Note: the PDK is modified. The flow below ran on IHP SG13G2 with a modified .lib file, in which the cells' delays, pin capacitances and power were randomly rescaled. The results are therefore not those of the original IHP SG13G2. The other PDK files (.lef, .gds, wire RC) are unchanged.

<file path="src/rtl/id_stage_pkg.sv">
// Shared decode constants and types for the instruction-decode stage.
package id_stage_pkg;

    localparam logic [5:0]  OP_RTYPE  = 6'h00;
    localparam logic [5:0]  OP_J      = 6'h02;
    localparam logic [5:0]  OP_BEQ    = 6'h04;
    localparam logic [5:0]  FN_JR     = 6'h08;
    localparam logic [31:0] NOP       = 32'h0;
    localparam logic [31:0] ZERO_WORD = 32'h0;

    typedef enum logic [1:0] {
        PC_SEQ  = 2'b00,
        PC_JUMP = 2'b01,
        PC_BEQ  = 2'b10,
        PC_JR   = 2'b11
    } pc_src_e;

    typedef struct packed {
        logic is_beq;
        logic is_j;
        logic is_jr;
    } ctl_t;

    function automatic logic [31:0] sext16(input logic [15:0] v);
        return {{16{v[15]}}, v};
    endfunction

endpackage

</file>
<file path="src/rtl/id_stage_regfile.sv">
// 32x32 register file: r0 hard-wired to zero, write-through bypass on both read ports.
module regfile
    import id_stage_pkg::*;
(
    input  logic        clk,
    input  logic        reset,
    input  logic        we,
    input  logic [4:0]  waddr,
    input  logic [31:0] wdata,
    input  logic [4:0]  ra1,
    input  logic [4:0]  ra2,
    output logic [31:0] rd1,
    output logic [31:0] rd2
);

    logic [31:0] mem [32];
    logic        wr_live;

    assign wr_live = we && !reset && (waddr != 5'd0);

    always_ff @(posedge clk) begin
        if (reset) begin
            for (int i = 0; i < 32; i++) mem[i] <= ZERO_WORD;
        end else if (wr_live) begin
            mem[waddr] <= wdata;
        end
    end

    // Same-cycle write-back is forwarded so decode never sees a stale value.
    assign rd1 = (ra1 == 5'd0) ? ZERO_WORD : (wr_live && waddr == ra1) ? wdata : mem[ra1];
    assign rd2 = (ra2 == 5'd0) ? ZERO_WORD : (wr_live && waddr == ra2) ? wdata : mem[ra2];

endmodule

</file>
<file path="src/rtl/id_stage.sv">
// Decode stage: IF/ID register, branch/jump resolution, load-use and branch-operand hazard stall.
module id_stage
    import id_stage_pkg::*;
(
    input  logic        clk,
    input  logic        reset,
    input  logic [31:0] instr_if,
    input  logic [31:0] pc_4_if,
    input  logic        wb_we,
    input  logic [4:0]  wb_addr,
    input  logic [31:0] wb_data,
    input  logic        ex_reg_write,
    input  logic        ex_mem_read,
    input  logic [4:0]  ex_dst,
    input  logic        mem_mem_read,
    input  logic [4:0]  mem_dst,
    output logic        pc_write,
    output logic [1:0]  pc_src,
    output logic [31:0] beq,
    output logic [31:0] jr,
    output logic [3:0]  pc_4_id,
    output logic [27:0] offset28,
    output logic        id_valid,
    output logic [31:0] rs_data,
    output logic [31:0] rt_data,
    output logic [31:0] imm_ext,
    output logic [4:0]  rs,
    output logic [4:0]  rt,
    output logic [4:0]  rd,
    output logic [5:0]  opcode,
    output logic [5:0]  funct
);

    logic [31:0] instr_id, pc4_id;
    logic        valid_id;
    ctl_t        ctl;
    pc_src_e     sel;
    logic        live, stall, ld_hit, ex_hit, mem_hit;

    assign opcode   = instr_id[31:26];
    assign rs       = instr_id[25:21];
    assign rt       = instr_id[20:16];
    assign rd       = instr_id[15:11];
    assign funct    = instr_id[5:0];
    assign imm_ext  = sext16(instr_id[15:0]);
    assign offset28 = {instr_id[25:0], 2'b00};
    assign pc_4_id  = pc4_id[31:28];
    assign beq      = pc4_id + (imm_ext << 2);
    assign jr       = rs_data;

    assign ctl.is_beq = (opcode == OP_BEQ);
    assign ctl.is_j   = (opcode == OP_J);
    assign ctl.is_jr  = (opcode == OP_RTYPE) && (funct == FN_JR);

    regfile u_rf (
        .clk   (clk),
        .reset (reset),
        .we    (wb_we),
        .waddr (wb_addr),
        .wdata (wb_data),
        .ra1   (rs),
        .ra2   (rt),
        .rd1   (rs_data),
        .rd2   (rt_data)
    );

    assign live = valid_id && !reset;

    // Branches resolve here, so their operands must not be in flight in EX or a load in MEM.
    assign ld_hit  = ex_mem_read && (ex_dst != 5'd0) && (ex_dst == rs || ex_dst == rt);
    assign ex_hit  = ex_reg_write && (ex_dst != 5'd0) && (ex_dst == rs || (ctl.is_beq && ex_dst == rt));
    assign mem_hit = mem_mem_read && (mem_dst != 5'd0) && (mem_dst == rs || (ctl.is_beq && mem_dst == rt));
    assign stall   = live && (ld_hit || ((ctl.is_beq || ctl.is_jr) && (ex_hit || mem_hit)));

    always_comb begin
        sel = PC_SEQ;
        if (live && !stall) begin
            if (ctl.is_j)                               sel = PC_JUMP;
            else if (ctl.is_jr)                         sel = PC_JR;
            else if (ctl.is_beq && rs_data == rt_data)  sel = PC_BEQ;
        end
    end

    assign pc_src   = sel;
    assign pc_write = !stall;
    assign id_valid = live && !stall;

    always_ff @(posedge clk) begin
        if (reset) begin
            instr_id <= NOP;
            pc4_id   <= ZERO_WORD;
            valid_id <= 1'b0;
        end else if (!stall) begin
            if (sel != PC_SEQ) begin
                instr_id <= NOP;
                pc4_id   <= ZERO_WORD;
                valid_id <= 1'b0;
            end else begin
                instr_id <= instr_if;
                pc4_id   <= pc_4_if;
                valid_id <= 1'b1;
            end
        end
    end

endmodule
</file>
<file path="config.mk">
export PLATFORM = ihp-sg13g2
export DESIGN_NAME = id_stage
export DESIGN_NICKNAME = d
export VERILOG_FILES = /design/src/rtl/id_stage_pkg.sv /design/src/rtl/id_stage_regfile.sv /design/src/rtl/id_stage.sv
export SDC_FILE = /design/constraint.sdc
export NUM_CORES = 2
export LEC_CHECK = 0
export ABC_AREA = 1
export BUFFER_PORTS_ARGS = -buffer_cell sg13g2_buf_2
export CAP_MARGIN = 20
export CORE_MARGIN = 22
export CORE_UTILIZATION = 30
export DETAILED_ROUTE_END_ITERATION = 6
export LIB_FILES = /design/modified/sg13g2_stdcell_typ_1p20V_25C.lib
export MAX_ROUTING_LAYER = Metal4
export SLEW_MARGIN = 10
export SYNTH_ARGS = -nofsm -noshare
export SYNTH_HDL_FRONTEND = slang
export SYNTH_SLANG_ARGS = --single-unit
</file>
<file path="constraint.sdc">
create_clock -name clk -period 2.35 [get_ports clk]
set_clock_uncertainty 0.05 [all_clocks]
set_input_delay 0.3525 -clock clk [delete_from_list [all_inputs] [get_ports clk]]
set_output_delay 0.3525 -clock clk [all_outputs]
set_load 0.03 [all_outputs]
</file>
<file path="ihp-sg13g2_excerpts/config.mk">
# Excerpt of ihp-sg13g2/config.mk
# The design's config.mk overrides what is set with ?=.
export DONT_USE_CELLS += \
sg13g2_lgcp_1 \
sg13g2_sighold \
sg13g2_slgcp_1 \
sg13g2_dfrbp_2
export CORE_MARGIN ?= 17.5
export PLACE_DENSITY ?= 0.65
export MIN_ROUTING_LAYER    ?= Metal2
export MAX_ROUTING_LAYER    ?= Metal5
</file>
<file path="ihp-sg13g2_excerpts/tech.lef">
# Excerpt of ihp-sg13g2/lef/sg13g2_tech.lef
LAYER Metal2
  TYPE ROUTING ;
  DIRECTION VERTICAL ;
  PITCH 0.48 ;
  WIDTH 0.20 ;
END Metal2
LAYER Metal3
  TYPE ROUTING ;
  DIRECTION HORIZONTAL ;
  PITCH 0.42 ;
  WIDTH 0.20 ;
END Metal3
LAYER Metal4
  TYPE ROUTING ;
  DIRECTION VERTICAL ;
  PITCH 0.48 ;
  WIDTH 0.20 ;
END Metal4
LAYER Metal5
  TYPE ROUTING ;
  DIRECTION HORIZONTAL ;
  PITCH 0.42 ;
  WIDTH 0.20 ;
END Metal5
# Excerpt of ihp-sg13g2/lef/sg13g2_stdcell.lef
SITE CoreSite
  CLASS CORE ;
  SIZE 0.48 BY 3.78 ;
END CoreSite
</file>
<file path="ihp-sg13g2_excerpts/setRC.tcl">
# Excerpt of ihp-sg13g2/setRC.tcl
# Resistance in kohm and capacitance in pF, per um of wire. Final timing uses extracted values instead.
set_layer_rc -layer Metal2 -resistance 2.53519E-03 -capacitance 1.69121E-04
set_layer_rc -layer Metal3 -resistance 1.54329E-03 -capacitance 1.82832E-04
set_layer_rc -layer Metal4 -resistance 6.31424E-04 -capacitance 1.66454E-04
set_layer_rc -layer Metal5 -resistance 6.84051E-04 -capacitance 8.57431E-05
set_wire_rc -signal -resistance 2.07259E-03 -capacitance 1.73072E-04
set_wire_rc -clock -resistance 2.48603E-03 -capacitance 1.44812E-04
</file>
<file path="ihp-sg13g2_excerpts/modified/cells.lib">
/* modified .lib: these are not the original PDK's values */
/* An excerpt, not the whole library; the values are the modified ones that the flow read. Cells:
   for some kinds of gate, the type with the most instances after synthesis. It also covers part of
   the worst setup path after synthesis. Some of that path's arcs have their delay table, with only
   the index points near the path's slews and loads. Where several tables fit an arc's edges, the
   slowest sets its delay; tables that set no delay on this path are left out. Further tables are
   examples, with their first few index points only. Everything else is left out. */
/* /design/modified/sg13g2_stdcell_typ_1p20V_25C.lib (modified) */
library (sg13g2_stdcell_typ_1p20V_25C) {
  delay_model : table_lookup;
  capacitive_load_unit (1,pf);
  leakage_power_unit : "1pW";
  time_unit : "1ns";
  voltage_unit : "1V";
  nom_voltage : 1.2;
  power_lut_template (POWER_7x7ds1) {
    variable_1 : input_transition_time;
    variable_2 : total_output_net_capacitance;
  }
  lu_table_template (TIMING_DELAY_7x7ds1) {
    variable_1 : input_net_transition;
    variable_2 : total_output_net_capacitance;
  }
  power_lut_template (passive_POWER_7x1ds1) {
    variable_1 : input_transition_time;
  }
  cell (sg13g2_a21oi_1) {
    area : 9.072;
    cell_leakage_power : 74.41;
    pin (Y) {
      direction : "output";
      function : "!((A1*A2)+B1)";
    }
    pin (A1) {
      direction : "input";
      capacitance : 0.00259197;
    }
    pin (A2) {
      direction : "input";
      capacitance : 0.00262256;
    }
    pin (B1) {
      direction : "input";
      capacitance : 0.00247533;
    }
  }
  cell (sg13g2_a21oi_2) {
    area : 14.5152;
    pin (Y) {
      direction : "output";
      function : "!((A1*A2)+B1)";
      timing () {
        related_pin : "A1";
        timing_sense : negative_unate;
        timing_type : combinational;
        cell_fall (TIMING_DELAY_7x7ds1) {
          index_1 ("0.0186, 0.0966, 0.174");
          index_2 ("0.001, 0.0468");
          values ( \
            "0.0295975, 0.109576", \
            "0.0522536, 0.144041", \
            "0.0661455, 0.174241" \
          );
        }
      }
    }
    pin (A1) {
      direction : "input";
      capacitance : 0.00499921;
    }
    pin (A2) {
      direction : "input";
      capacitance : 0.00522904;
    }
    pin (B1) {
      direction : "input";
      capacitance : 0.00485049;
    }
  }
  cell (sg13g2_and2_1) {
    area : 9.072;
    cell_leakage_power : 63.3006;
    pin (X) {
      direction : "output";
      function : "(A*B)";
      timing () {
        related_pin : "A";
        timing_sense : positive_unate;
        timing_type : combinational;
        cell_rise (TIMING_DELAY_7x7ds1) {
          index_1 ("0.0186, 0.0966, 0.174");
          index_2 ("0.001, 0.0234, 0.039");
          values ( \
            "0.0629826, 0.128328, 0.169846", \
            "0.0935628, 0.159833, 0.201278", \
            "0.11363, 0.180685, 0.222346" \
          );
        }
      }
    }
    pin (A) {
      direction : "input";
      capacitance : 0.00190692;
    }
    pin (B) {
      direction : "input";
      capacitance : 0.00190209;
    }
  }
  cell (sg13g2_buf_1) {
    area : 7.2576;
    cell_leakage_power : 48.5395;
    pin (X) {
      direction : "output";
      function : "A";
    }
    pin (A) {
      direction : "input";
      capacitance : 0.00242183;
    }
  }
  cell (sg13g2_buf_16) {
    area : 45.36;
    pin (X) {
      direction : "output";
      function : "A";
      timing () {
        related_pin : "A";
        timing_sense : positive_unate;
        timing_type : combinational;
        cell_fall (TIMING_DELAY_7x7ds1) {
          index_1 ("0.0186, 0.0966");
          index_2 ("0.001, 0.3744");
          values ( \
            "0.0675415, 0.138629", \
            "0.107168, 0.17964" \
          );
        }
      }
    }
    pin (A) {
      direction : "input";
      capacitance : 0.0182434;
    }
  }
  cell (sg13g2_dfrbpq_1) {
    area : 48.9888;
    cell_leakage_power : 306.31;
    pin (Q) {
      direction : "output";
      function : "IQ";
      timing () {
        related_pin : "CLK";
        timing_sense : non_unate;
        timing_type : rising_edge;
        cell_rise (TIMING_DELAY_7x7ds1) {
          index_1 ("0.0186, 0.0966, 0.174");
          index_2 ("0.001, 0.0234, 0.039");
          values ( \
            "0.179759, 0.254789, 0.304603", \
            "0.222965, 0.298657, 0.348604", \
            "0.252485, 0.328037, 0.377972" \
          );
        }
      }
    }
    pin (CLK) {
      direction : "input";
      capacitance : 0.00210496;
      internal_power () {
        rise_power (passive_POWER_7x1ds1) {
          index_1 ("0.0186, 0.0966");
          values ( \
            "0.00850604, 0.00820859" \
          );
        }
      }
    }
    pin (D) {
      direction : "input";
      capacitance : 0.00107891;
    }
    pin (RESET_B) {
      direction : "input";
      capacitance : 0.00386586;
    }
    ff (IQ,IQN) {
      clear : "RESET_B'";
      clocked_on : "CLK";
      next_state : "D";
    }
  }
  cell (sg13g2_inv_1) {
    area : 5.4432;
    cell_leakage_power : 37.1719;
    pin (Y) {
      direction : "output";
      function : "!(A)";
    }
    pin (A) {
      direction : "input";
      capacitance : 0.00223661;
    }
  }
  cell (sg13g2_inv_2) {
    area : 7.2576;
    pin (Y) {
      direction : "output";
      function : "!(A)";
      timing () {
        related_pin : "A";
        timing_sense : negative_unate;
        timing_type : combinational;
        cell_rise (TIMING_DELAY_7x7ds1) {
          index_1 ("0.0186, 0.0966");
          index_2 ("0.001, 0.0468");
          values ( \
            "0.0202064, 0.0952614", \
            "0.0380398, 0.143189" \
          );
        }
      }
    }
    pin (A) {
      direction : "input";
      capacitance : 0.00442641;
    }
  }
  cell (sg13g2_mux2_1) {
    area : 18.144;
    cell_leakage_power : 147.803;
    pin (X) {
      direction : "output";
      function : "(!S*A0)+(S*A1)";
      timing () {
        related_pin : "A0";
        timing_sense : positive_unate;
        timing_type : combinational;
        cell_rise (TIMING_DELAY_7x7ds1) {
          index_1 ("0.0186, 0.0966");
          index_2 ("0.001, 0.0234, 0.039");
          values ( \
            "0.0847611, 0.160528, 0.208152", \
            "0.122863, 0.198986, 0.246714" \
          );
        }
      }
    }
    pin (A0) {
      direction : "input";
      capacitance : 0.00286397;
    }
    pin (A1) {
      direction : "input";
      capacitance : 0.00297115;
    }
    pin (S) {
      direction : "input";
      capacitance : 0.00520182;
    }
  }
  cell (sg13g2_nand2_1) {
    area : 7.2576;
    cell_leakage_power : 55.247;
    pin (Y) {
      direction : "output";
      function : "!(A*B)";
      internal_power () {
        related_pin : "B";
        rise_power (POWER_7x7ds1) {
          index_1 ("0.0186, 0.0966");
          index_2 ("0.001, 0.0234");
          values ( \
            "0.00161125, 0.00173311", \
            "0.00148524, 0.00162067" \
          );
        }
      }
    }
    pin (A) {
      direction : "input";
      capacitance : 0.00268391;
    }
    pin (B) {
      direction : "input";
      capacitance : 0.00276965;
    }
  }
  cell (sg13g2_nand3_1) {
    area : 9.072;
    pin (Y) {
      direction : "output";
      function : "!(A*B*C)";
      timing () {
        related_pin : "B";
        timing_sense : negative_unate;
        timing_type : combinational;
        cell_fall (TIMING_DELAY_7x7ds1) {
          index_1 ("0.0186, 0.0966, 0.174");
          index_2 ("0.001, 0.0234");
          values ( \
            "0.0405192, 0.143369", \
            "0.0602687, 0.169529", \
            "0.073292, 0.193504" \
          );
        }
      }
    }
    pin (A) {
      direction : "input";
      capacitance : 0.00267819;
    }
    pin (B) {
      direction : "input";
      capacitance : 0.00279883;
    }
    pin (C) {
      direction : "input";
      capacitance : 0.00277063;
    }
  }
  cell (sg13g2_nor2_1) {
    area : 7.2576;
    cell_leakage_power : 67.168;
    pin (Y) {
      direction : "output";
      function : "!(A+B)";
      timing () {
        related_pin : "B";
        timing_sense : negative_unate;
        timing_type : combinational;
        cell_rise (TIMING_DELAY_7x7ds1) {
          index_1 ("0.0186, 0.0966, 0.174");
          index_2 ("0.001, 0.0234");
          values ( \
            "0.0244562, 0.11584", \
            "0.0402396, 0.1402", \
            "0.0487652, 0.16315" \
          );
        }
      }
    }
    pin (A) {
      direction : "input";
      capacitance : 0.00328393;
    }
    pin (B) {
      direction : "input";
      capacitance : 0.00315258;
    }
  }
  cell (sg13g2_o21ai_1) {
    area : 9.072;
    cell_leakage_power : 82.316;
    pin (Y) {
      direction : "output";
      function : "!((A1+A2)*B1)";
      timing () {
        related_pin : "A1";
        timing_sense : negative_unate;
        timing_type : combinational;
        cell_rise (TIMING_DELAY_7x7ds1) {
          index_1 ("0.0186, 0.0966, 0.174");
          index_2 ("0.001, 0.0234");
          values ( \
            "0.0494627, 0.165484", \
            "0.0705577, 0.189464", \
            "0.0842742, 0.209986" \
          );
        }
      }
      internal_power () {
        related_pin : "B1";
        rise_power (POWER_7x7ds1) {
          index_1 ("0.0186, 0.0966, 0.174");
          index_2 ("0.001, 0.0234, 0.039");
          values ( \
            "0.00163983, 0.00213711, 0.00212973", \
            "0.00149133, 0.00190857, 0.0019463", \
            "0.0016349, 0.0017685, 0.00190053" \
          );
        }
      }
    }
    pin (A1) {
      direction : "input";
      capacitance : 0.00296696;
    }
    pin (A2) {
      direction : "input";
      capacitance : 0.00293973;
    }
    pin (B1) {
      direction : "input";
      capacitance : 0.00282447;
    }
  }
  cell (sg13g2_or3_1) {
    area : 12.7008;
    cell_leakage_power : 74.373;
    pin (X) {
      direction : "output";
      function : "(A+B+C)";
      timing () {
        related_pin : "A";
        timing_sense : positive_unate;
        timing_type : combinational;
        cell_rise (TIMING_DELAY_7x7ds1) {
          index_1 ("0.0186, 0.0966, 0.174");
          index_2 ("0.001, 0.0234, 0.039");
          values ( \
            "0.040025, 0.0819621, 0.109062", \
            "0.065374, 0.107556, 0.134631", \
            "0.0826082, 0.125467, 0.152519" \
          );
        }
      }
    }
    pin (A) {
      direction : "input";
      capacitance : 0.00186785;
    }
    pin (B) {
      direction : "input";
      capacitance : 0.00181989;
    }
    pin (C) {
      direction : "input";
      capacitance : 0.00173022;
    }
  }
  cell (sg13g2_tiehi) {
    area : 7.2576;
    cell_leakage_power : 28.4524;
    pin (L_HI) {
      direction : "output";
      function : "1";
    }
  }
  cell (sg13g2_xnor2_1) {
    area : 14.5152;
    cell_leakage_power : 114.913;
    pin (Y) {
      direction : "output";
      function : "!(A^B)";
      timing () {
        related_pin : "B";
        timing_sense : positive_unate;
        timing_type : combinational;
        when : "A";
        cell_rise (TIMING_DELAY_7x7ds1) {
          index_1 ("0.3294, 0.6408, 1.263");
          index_2 ("0.001, 0.0234, 0.039");
          values ( \
            "0.124503, 0.183315, 0.218742", \
            "0.158938, 0.223244, 0.258822", \
            "0.204014, 0.278461, 0.314951" \
          );
        }
      }
    }
    pin (A) {
      direction : "input";
      capacitance : 0.00410391;
    }
    pin (B) {
      direction : "input";
      capacitance : 0.00371447;
    }
  }
}
</file>
The following results are with the modified .lib, not the original.
# Word-level counts from Yosys, hierarchy flattened
# Memories as Yosys holds them, arrays and structs flattened. A register that Yosys moved wholly into a read port is not among the register bits.
# Index checks and enable logic that the tools add are counted.
# totals
ff_bits,65
latchBits,0
mem_bits_rw,1024
rom_bits,0
inputBits,117
word_cells,72
mem_count,1
# memory_table
memory,depth,word_bits,read_ports,rd_ports_with_merged_regs,wr,line,text
u_rf.mem,32,32,2,2,32,id_stage_regfile.sv:16,logic [31:0] mem [32];
# op_classes
n_addsub,1
multipliers,0
div,0
magnitude_cmp,0
eq_ne,10
shifts,0
n_mux,23
n_bitwise,0
n_reduce_logical,34
# op_table
operator,n
two-way mux 32 bit,7
adder 32 bit,1
equality test 32 bit,1
OR reduction 32 bit,1
equality test 5 bit,6
two-way mux 5 bit,5
logical AND 1 bit,18
nonzero test 5 bit,3
zero test 5 bit,2
two-way mux 2 bit,4
two-way mux 1 bit,7
"equality test 6 x 2 -> 1 bit, second input constant",1
"equality test 6 x 3 -> 1 bit, second input constant",1
"equality test 6 x 4 -> 1 bit, second input constant",1
zero test 6 bit,1
logical OR 1 bit,6
zero test 1 bit,2
nonzero test 2 bit,1

# Logic depth before layout (Yosys ltp)
# depth
word_depth,16
depth_mapped,27
mapped_depth_nobuf,26

# Hierarchy
# A second synthesis with hierarchy kept.
# hier_totals
cells_unflattened,8986
hier_area_um2,120745.6
# modules_own_cells
module,instances,cells_each,area_per_inst_um2,seq_area_each_um2
regfile,1,8236,111559.8,48596.9
id_stage,1,750,9185.8,3184.3

# Worst setup path after synthesis
# No wires, ideal clock.
# synth_path
path_type,input to output
startpoint,input wb_addr[3]
endpoint,output pc_src[1]
arrival_time_ps,1907
required_time_ps,1947
slack_ps,40
stages,18
n_path_buf,6
cell_sequence,buf_8 > nor3_2 > buf_8 > a21oi_2 > nand3_1 > buf_8 > inv_8 > buf_8 > buf_8 > a221oi_1 > xnor2_1 > nand4_1 > nor2_1 > nand3_1 > nand2_1 > nand2_2 > buf_16 > inv_2
# synth_between
elab_chain_cells,11
# synth_lines
item,line,text
"start, declared",id_stage.sv:10,"input logic [4:0] wb_addr,"
nonzero test 5 bit,id_stage_regfile.sv:19,assign wr_live = we && !reset && (waddr != 5'd0);
logical AND 1 bit,id_stage_regfile.sv:19,
logical AND 1 bit *,id_stage_regfile.sv:31,assign rd2 = (ra2 == 5'd0) ? ZERO_WORD : (wr_live && waddr == ra2) ? wdata : mem[ra2];
two-way mux 32 bit * (2 in series),id_stage_regfile.sv:31,
via rt_data[19],id_stage.sv:25,"output logic [31:0] rt_data,"
equality test 32 bit *,id_stage.sv:80,else if (ctl.is_beq && rs_data == rt_data) sel = PC_BEQ;
logical AND 1 bit *,id_stage.sv:80,
two-way mux 2 bit *,id_stage.sv:80,
two-way mux 2 bit *,id_stage.sv:79,else if (ctl.is_jr) sel = PC_JR;
two-way mux 2 bit *,id_stage.sv:78,if (ctl.is_j) sel = PC_JUMP;
two-way mux 2 bit *,id_stage.sv:77,if (live && !stall) begin
"end, declared",id_stage.sv:18,"output logic [1:0] pc_src,"
# The timed path passes the listed nets; every way through them passes the cells marked *.

# The excerpt's cells in the synthesized netlist
# synth_cells_by_type
cell,n,total_area_um2
o21ai_1,1852,16801.3
nand2_1,1518,11017.0
dfrbpq_1,1067,52271.0
a21oi_1,845,7665.8
inv_1,630,3429.2
buf_1,496,3599.8
nand3_1,384,3483.6
nor2_1,184,1335.4
xnor2_1,40,580.6
buf_16,23,1043.3
and2_1,16,145.2
a21oi_2,13,188.7
inv_2,7,50.8
or3_1,4,50.8
mux2_1,2,36.3
tiehi,1,7.3
other types (22),1095,14914.6
all cells,8177,116620.8

# Cell delays on the worst setup path before layout
# No wires, ideal clock.
# synth_launch
path_type,input to output
input_arrival_ns,0.3525
# synth_arcs
cell,arc,edge_in_out,input_transition_ns,output_load_pF,arc_delay_ns,out_arrival_ns
buf_8,A to X,fall to fall,0.0000,0.0258,0.0673,0.4198
nor3_2,A to Y,fall to rise,0.0263,0.0093,0.0756,0.4953
buf_8,A to X,rise to rise,0.0654,0.0216,0.0928,0.5881
a21oi_2,A1 to Y,rise to fall,0.0283,0.0072,0.0435,0.6316
nand3_1,B to Y,fall to rise,0.0365,0.0093,0.0462,0.6778
buf_8,A to X,rise to rise,0.0435,0.0388,0.0886,0.7664
inv_8,A to Y,rise to fall,0.0360,0.0142,0.0269,0.7933
buf_8,A to X,fall to fall,0.0168,0.0392,0.0809,0.8742
buf_8,A to X,fall to fall,0.0322,0.0263,0.0839,0.9581
a221oi_1,A2 to Y,fall to rise,0.0277,0.0337,0.3385,1.2966
xnor2_1,B to Y,rise to rise,0.3946,0.0029,0.1368,1.4335
nand4_1,C to Y,rise to fall,0.0922,0.0031,0.0914,1.5249
nor2_1,B to Y,fall to rise,0.0587,0.0029,0.0407,1.5655
nand3_1,B to Y,rise to fall,0.0349,0.0026,0.0523,1.6178
nand2_1,A to Y,fall to rise,0.0375,0.0053,0.0312,1.6490
nand2_2,A to Y,rise to fall,0.0291,0.0217,0.0588,1.7079
buf_16,A to X,fall to fall,0.0743,0.1046,0.1158,1.8237
inv_2,A to Y,fall to rise,0.0394,0.0332,0.0834,1.9071
# synth_path_end
arrival_time_ns,1.9071
required_time_ns,1.9475
slack_ns,0.0404

The following results are with the modified .lib, not the original.
==> qor.yml <==
die_h_um: 667
cts_sinks: 1067
finalSetupViolCount: 171
hold_depth: 3
dpl.cell_count: 10243
grt_pass1_vias: 66080
hp-start: "wb_data[11]"
taps: 0
grt_pass1_wl_um: 590000
synthFlopType: "dfrbpq_1"
fin_crit_ps: 3180
synth.distinct_cells: 38
area_growth_syn_to_layout_pct: 30.9
num_rows: 164
finalMaxSlewViolations: 0
cp_max_fo: 6
drtAntennaViolNets: 0
pre_cts_ws_ps: -1160
drtIter0Drc: 7311
fmax_ghz: 0.315
synthTopCellsByArea: "dfrbpq_1 (45%), o21ai_1 (14%), nand2_1 (9.4%), a21oi_1 (6.6%), buf_8 (3.3%)"
p_seq_share_pct: 48.6
die_w_um: 667
via_per_inst: 6.68
p_int_mw: 29.4
hp-class: "in -> reg"
fin_cells: 10654
regToRegSetupSlack_ps: -470
numPortBuffers: 337
synth_top_cell_by_area: "dfrbpq_1"
drc: 0
path_cells: "buf_16 -> nor2_2 -> buf_2 -> buf_8 -> buf_2 -> a21o_1 -> a221oi_1 -> a21oi_2 -> nor2_2 -> nor3_2 -> nor2_1 -> a21oi_2 -> xnor2_1 -> nor2_1 -> nand4_1 -> nor2_2 -> nand3_1 -> buf_8 -> nand2_2 -> nand2_2 -> inv_4 -> buf_8"
rsz0062_at_grt: "yes"
synth_seq_area_share_pct: 44.8
synthMostInstantiatedCell: "o21ai_1"
violations: "fanout limit, setup timing"
total_power_mw: 39.5
crit_path_end_kind: "output pin"
io_pins: 340
hold_end: "u_rf.mem[4][11]$_SDFFCE_PN0P_"
syn-mean-instance-area_um2: 14.3
powerDensity_nw_per_um2: 259
htreeDepth: 5
leakagePower_nw: 7810
cpPeakStageDelay_ps: 260
yosys-top-cells-count: "o21ai_1 (1852), nand2_1 (1518), dfrbpq_1 (1067)"
combPwrFrac_pct: 16.1
synth_top_area_share_pct: 44.8
wire_per_inst_um: 40.5
critPathLaunchType: "flip-flop"
crit_type: "reg -> out"
tritoncts: "done"
switching_share_pct: 25.6
grt.overflow.total: 0
slew_headroom_pct: 55.0
peakVddDrop_mv: 10.1
syn_area_um2: 117000
r2r_cells: 26
cp.required_ps: 1950
status: "complete, but fails checks"
post-route-period-util_pct: 135
clk_latency_ps: 490
maxCapViolCount: 0
wl_um: 431000
worst_slack_ps: -827
core_um2: 386000
vias: 71194
grt_max_degree: 17
max_slew.worst_pin.slew_ps: 1130
clkPwrFrac_pct: 35.3
final_area_um2: 153000
cts_made_buffers: 183
finalHoldViolations: 0
firstDrtPassIters: 6
critical_path.slowest_cell: "nand3_1"
yosys_warnings: 1
initial_core_util_pct: 30.2
cp.arrival_ps: 2770
clkTransAtPathRegs_ps: 30
clock_path_buffers: 4
ys_seq_elements: 1067
drive_gt1_share_pct: 16.5
hpwl_um: 334000
die_area_um2: 446000
fin_nets: 10764
track_usage_pct: 16.5
fanout_violations: 2
dpl-instance-area_um2: 135000
cts_root_buf: "buf_16"
finalWeightedCongestion: 0.765
power.switching_mw: 10.1
antenna_found_initial: 5
synthCells: 8177
layer usage:
layer	vias up	GRT usage [%]	wire length [um]
Metal1	32238	-	-
Metal2	33997	26.4	179000
Metal3	4959	21.0	208000
Metal4	0	0.998	44100
Metal5	-	-	0
cell families after synthesis:
group                     count (synthesis)  share of synthesized area, %
AOI/OAI and AO/OA                      3003                          24.6
and+or+nand+nor                        2434                          16.5
buffers and inverters                  1590                          13.0
DFF                                    1067                          44.8
xor gates and xnor gates                 79                         0.983
muxes                                     2                        0.0311
other                                     2                        0.0124
flip-flops by register name, indices dropped and copies added, names as in the netlist, named ones only:
signal / flops
instr_id: 32
u_rf.mem: 992
pc4_id: 32
valid_id: 1
per-stage QoR:
stage | TNS, ps | hold WS [ps] | utilization (%)
after floorplan | 0 | 221 | -
after global placement | -57150 | 229 | 35.0
after detailed placement | -91010 | 232 | 35.0
after CTS | -53710 | 14.8 | 39.0
after global routing | -80810 | 4.24 | 39.5
final | -41700 | 132 | 39.5
power by group through the flow:
stage          Clock, mW  Combinational (mW)  Sequential (mW)
2_1_floorplan          0                2.73             19.4
3_3_place_gp           0                5.18             19.4
3_5_place_dp           0                5.19             19.4
4_1_cts             13.8                5.85             19.2
5_1_grt             14.5                6.69             19.2
6_report            14.0                6.36             19.2
worst max-delay path: cells and delay by family (launching register included):
family	cells	cell delay (ps)
AOI/OAI and AO/OA	4	310
xor gates and xnor gates	1	130
buffers and inverters	7	750
DFF	1	230
and+or+nand+nor	10	870
final cells by class:
cell class / count / area (um2)
clock buffer: 190 / 8600
timing repair buffer: 2164 / 30400
fill: 24041 / 234000
sequential: 1067 / 52300
antenna: 2 / 10.9
inverter: 644 / 3760
multi-input combinational: 5518 / 49900
tie: 1069 / 7760
layout by cell type (no fill, tap or decap), drive strengths merged, types with 28 or more instances in the layout:
cell	instances
a21o	28
a21oi	858
a221oi	223
a22oi	42
buf	2266
dfrbpq	1067
dlygate4sd3	88
inv	644
nand2	1523
nand2b	113
nand3	384
nand3b	36
nor2	189
nor2b	46
nor3	90
o21ai	1852
tiehi	1067
xnor2	40
xor2	39
repair_timing:
action | in CTS | in global routing
pin swaps | 89 | 112
endpoints found under the setup margin | 189 | 198
setup buffers | 149 | 76
endpoints found under the hold margin | 98 | 0
gates cloned | 0 | 0
resized for setup | 666 | 281
hold buffers | 88 | 0
how the worst max path moves through the flow:
stage | startpoint | to | slack, ps
floorplan | wb_addr[3] | pc_src[1] | 40
global placement | wb_addr[2] | pc_src[1] | -770
detailed placement | flip-flop | pc_src[1] | -1160
CTS | flip-flop | pc_src[1] | -940
global route | flip-flop | pc_src[1] | -1090
finish | flip-flop | pc_src[1] | -830
Note: power is estimated with default switching activity, not from simulation.
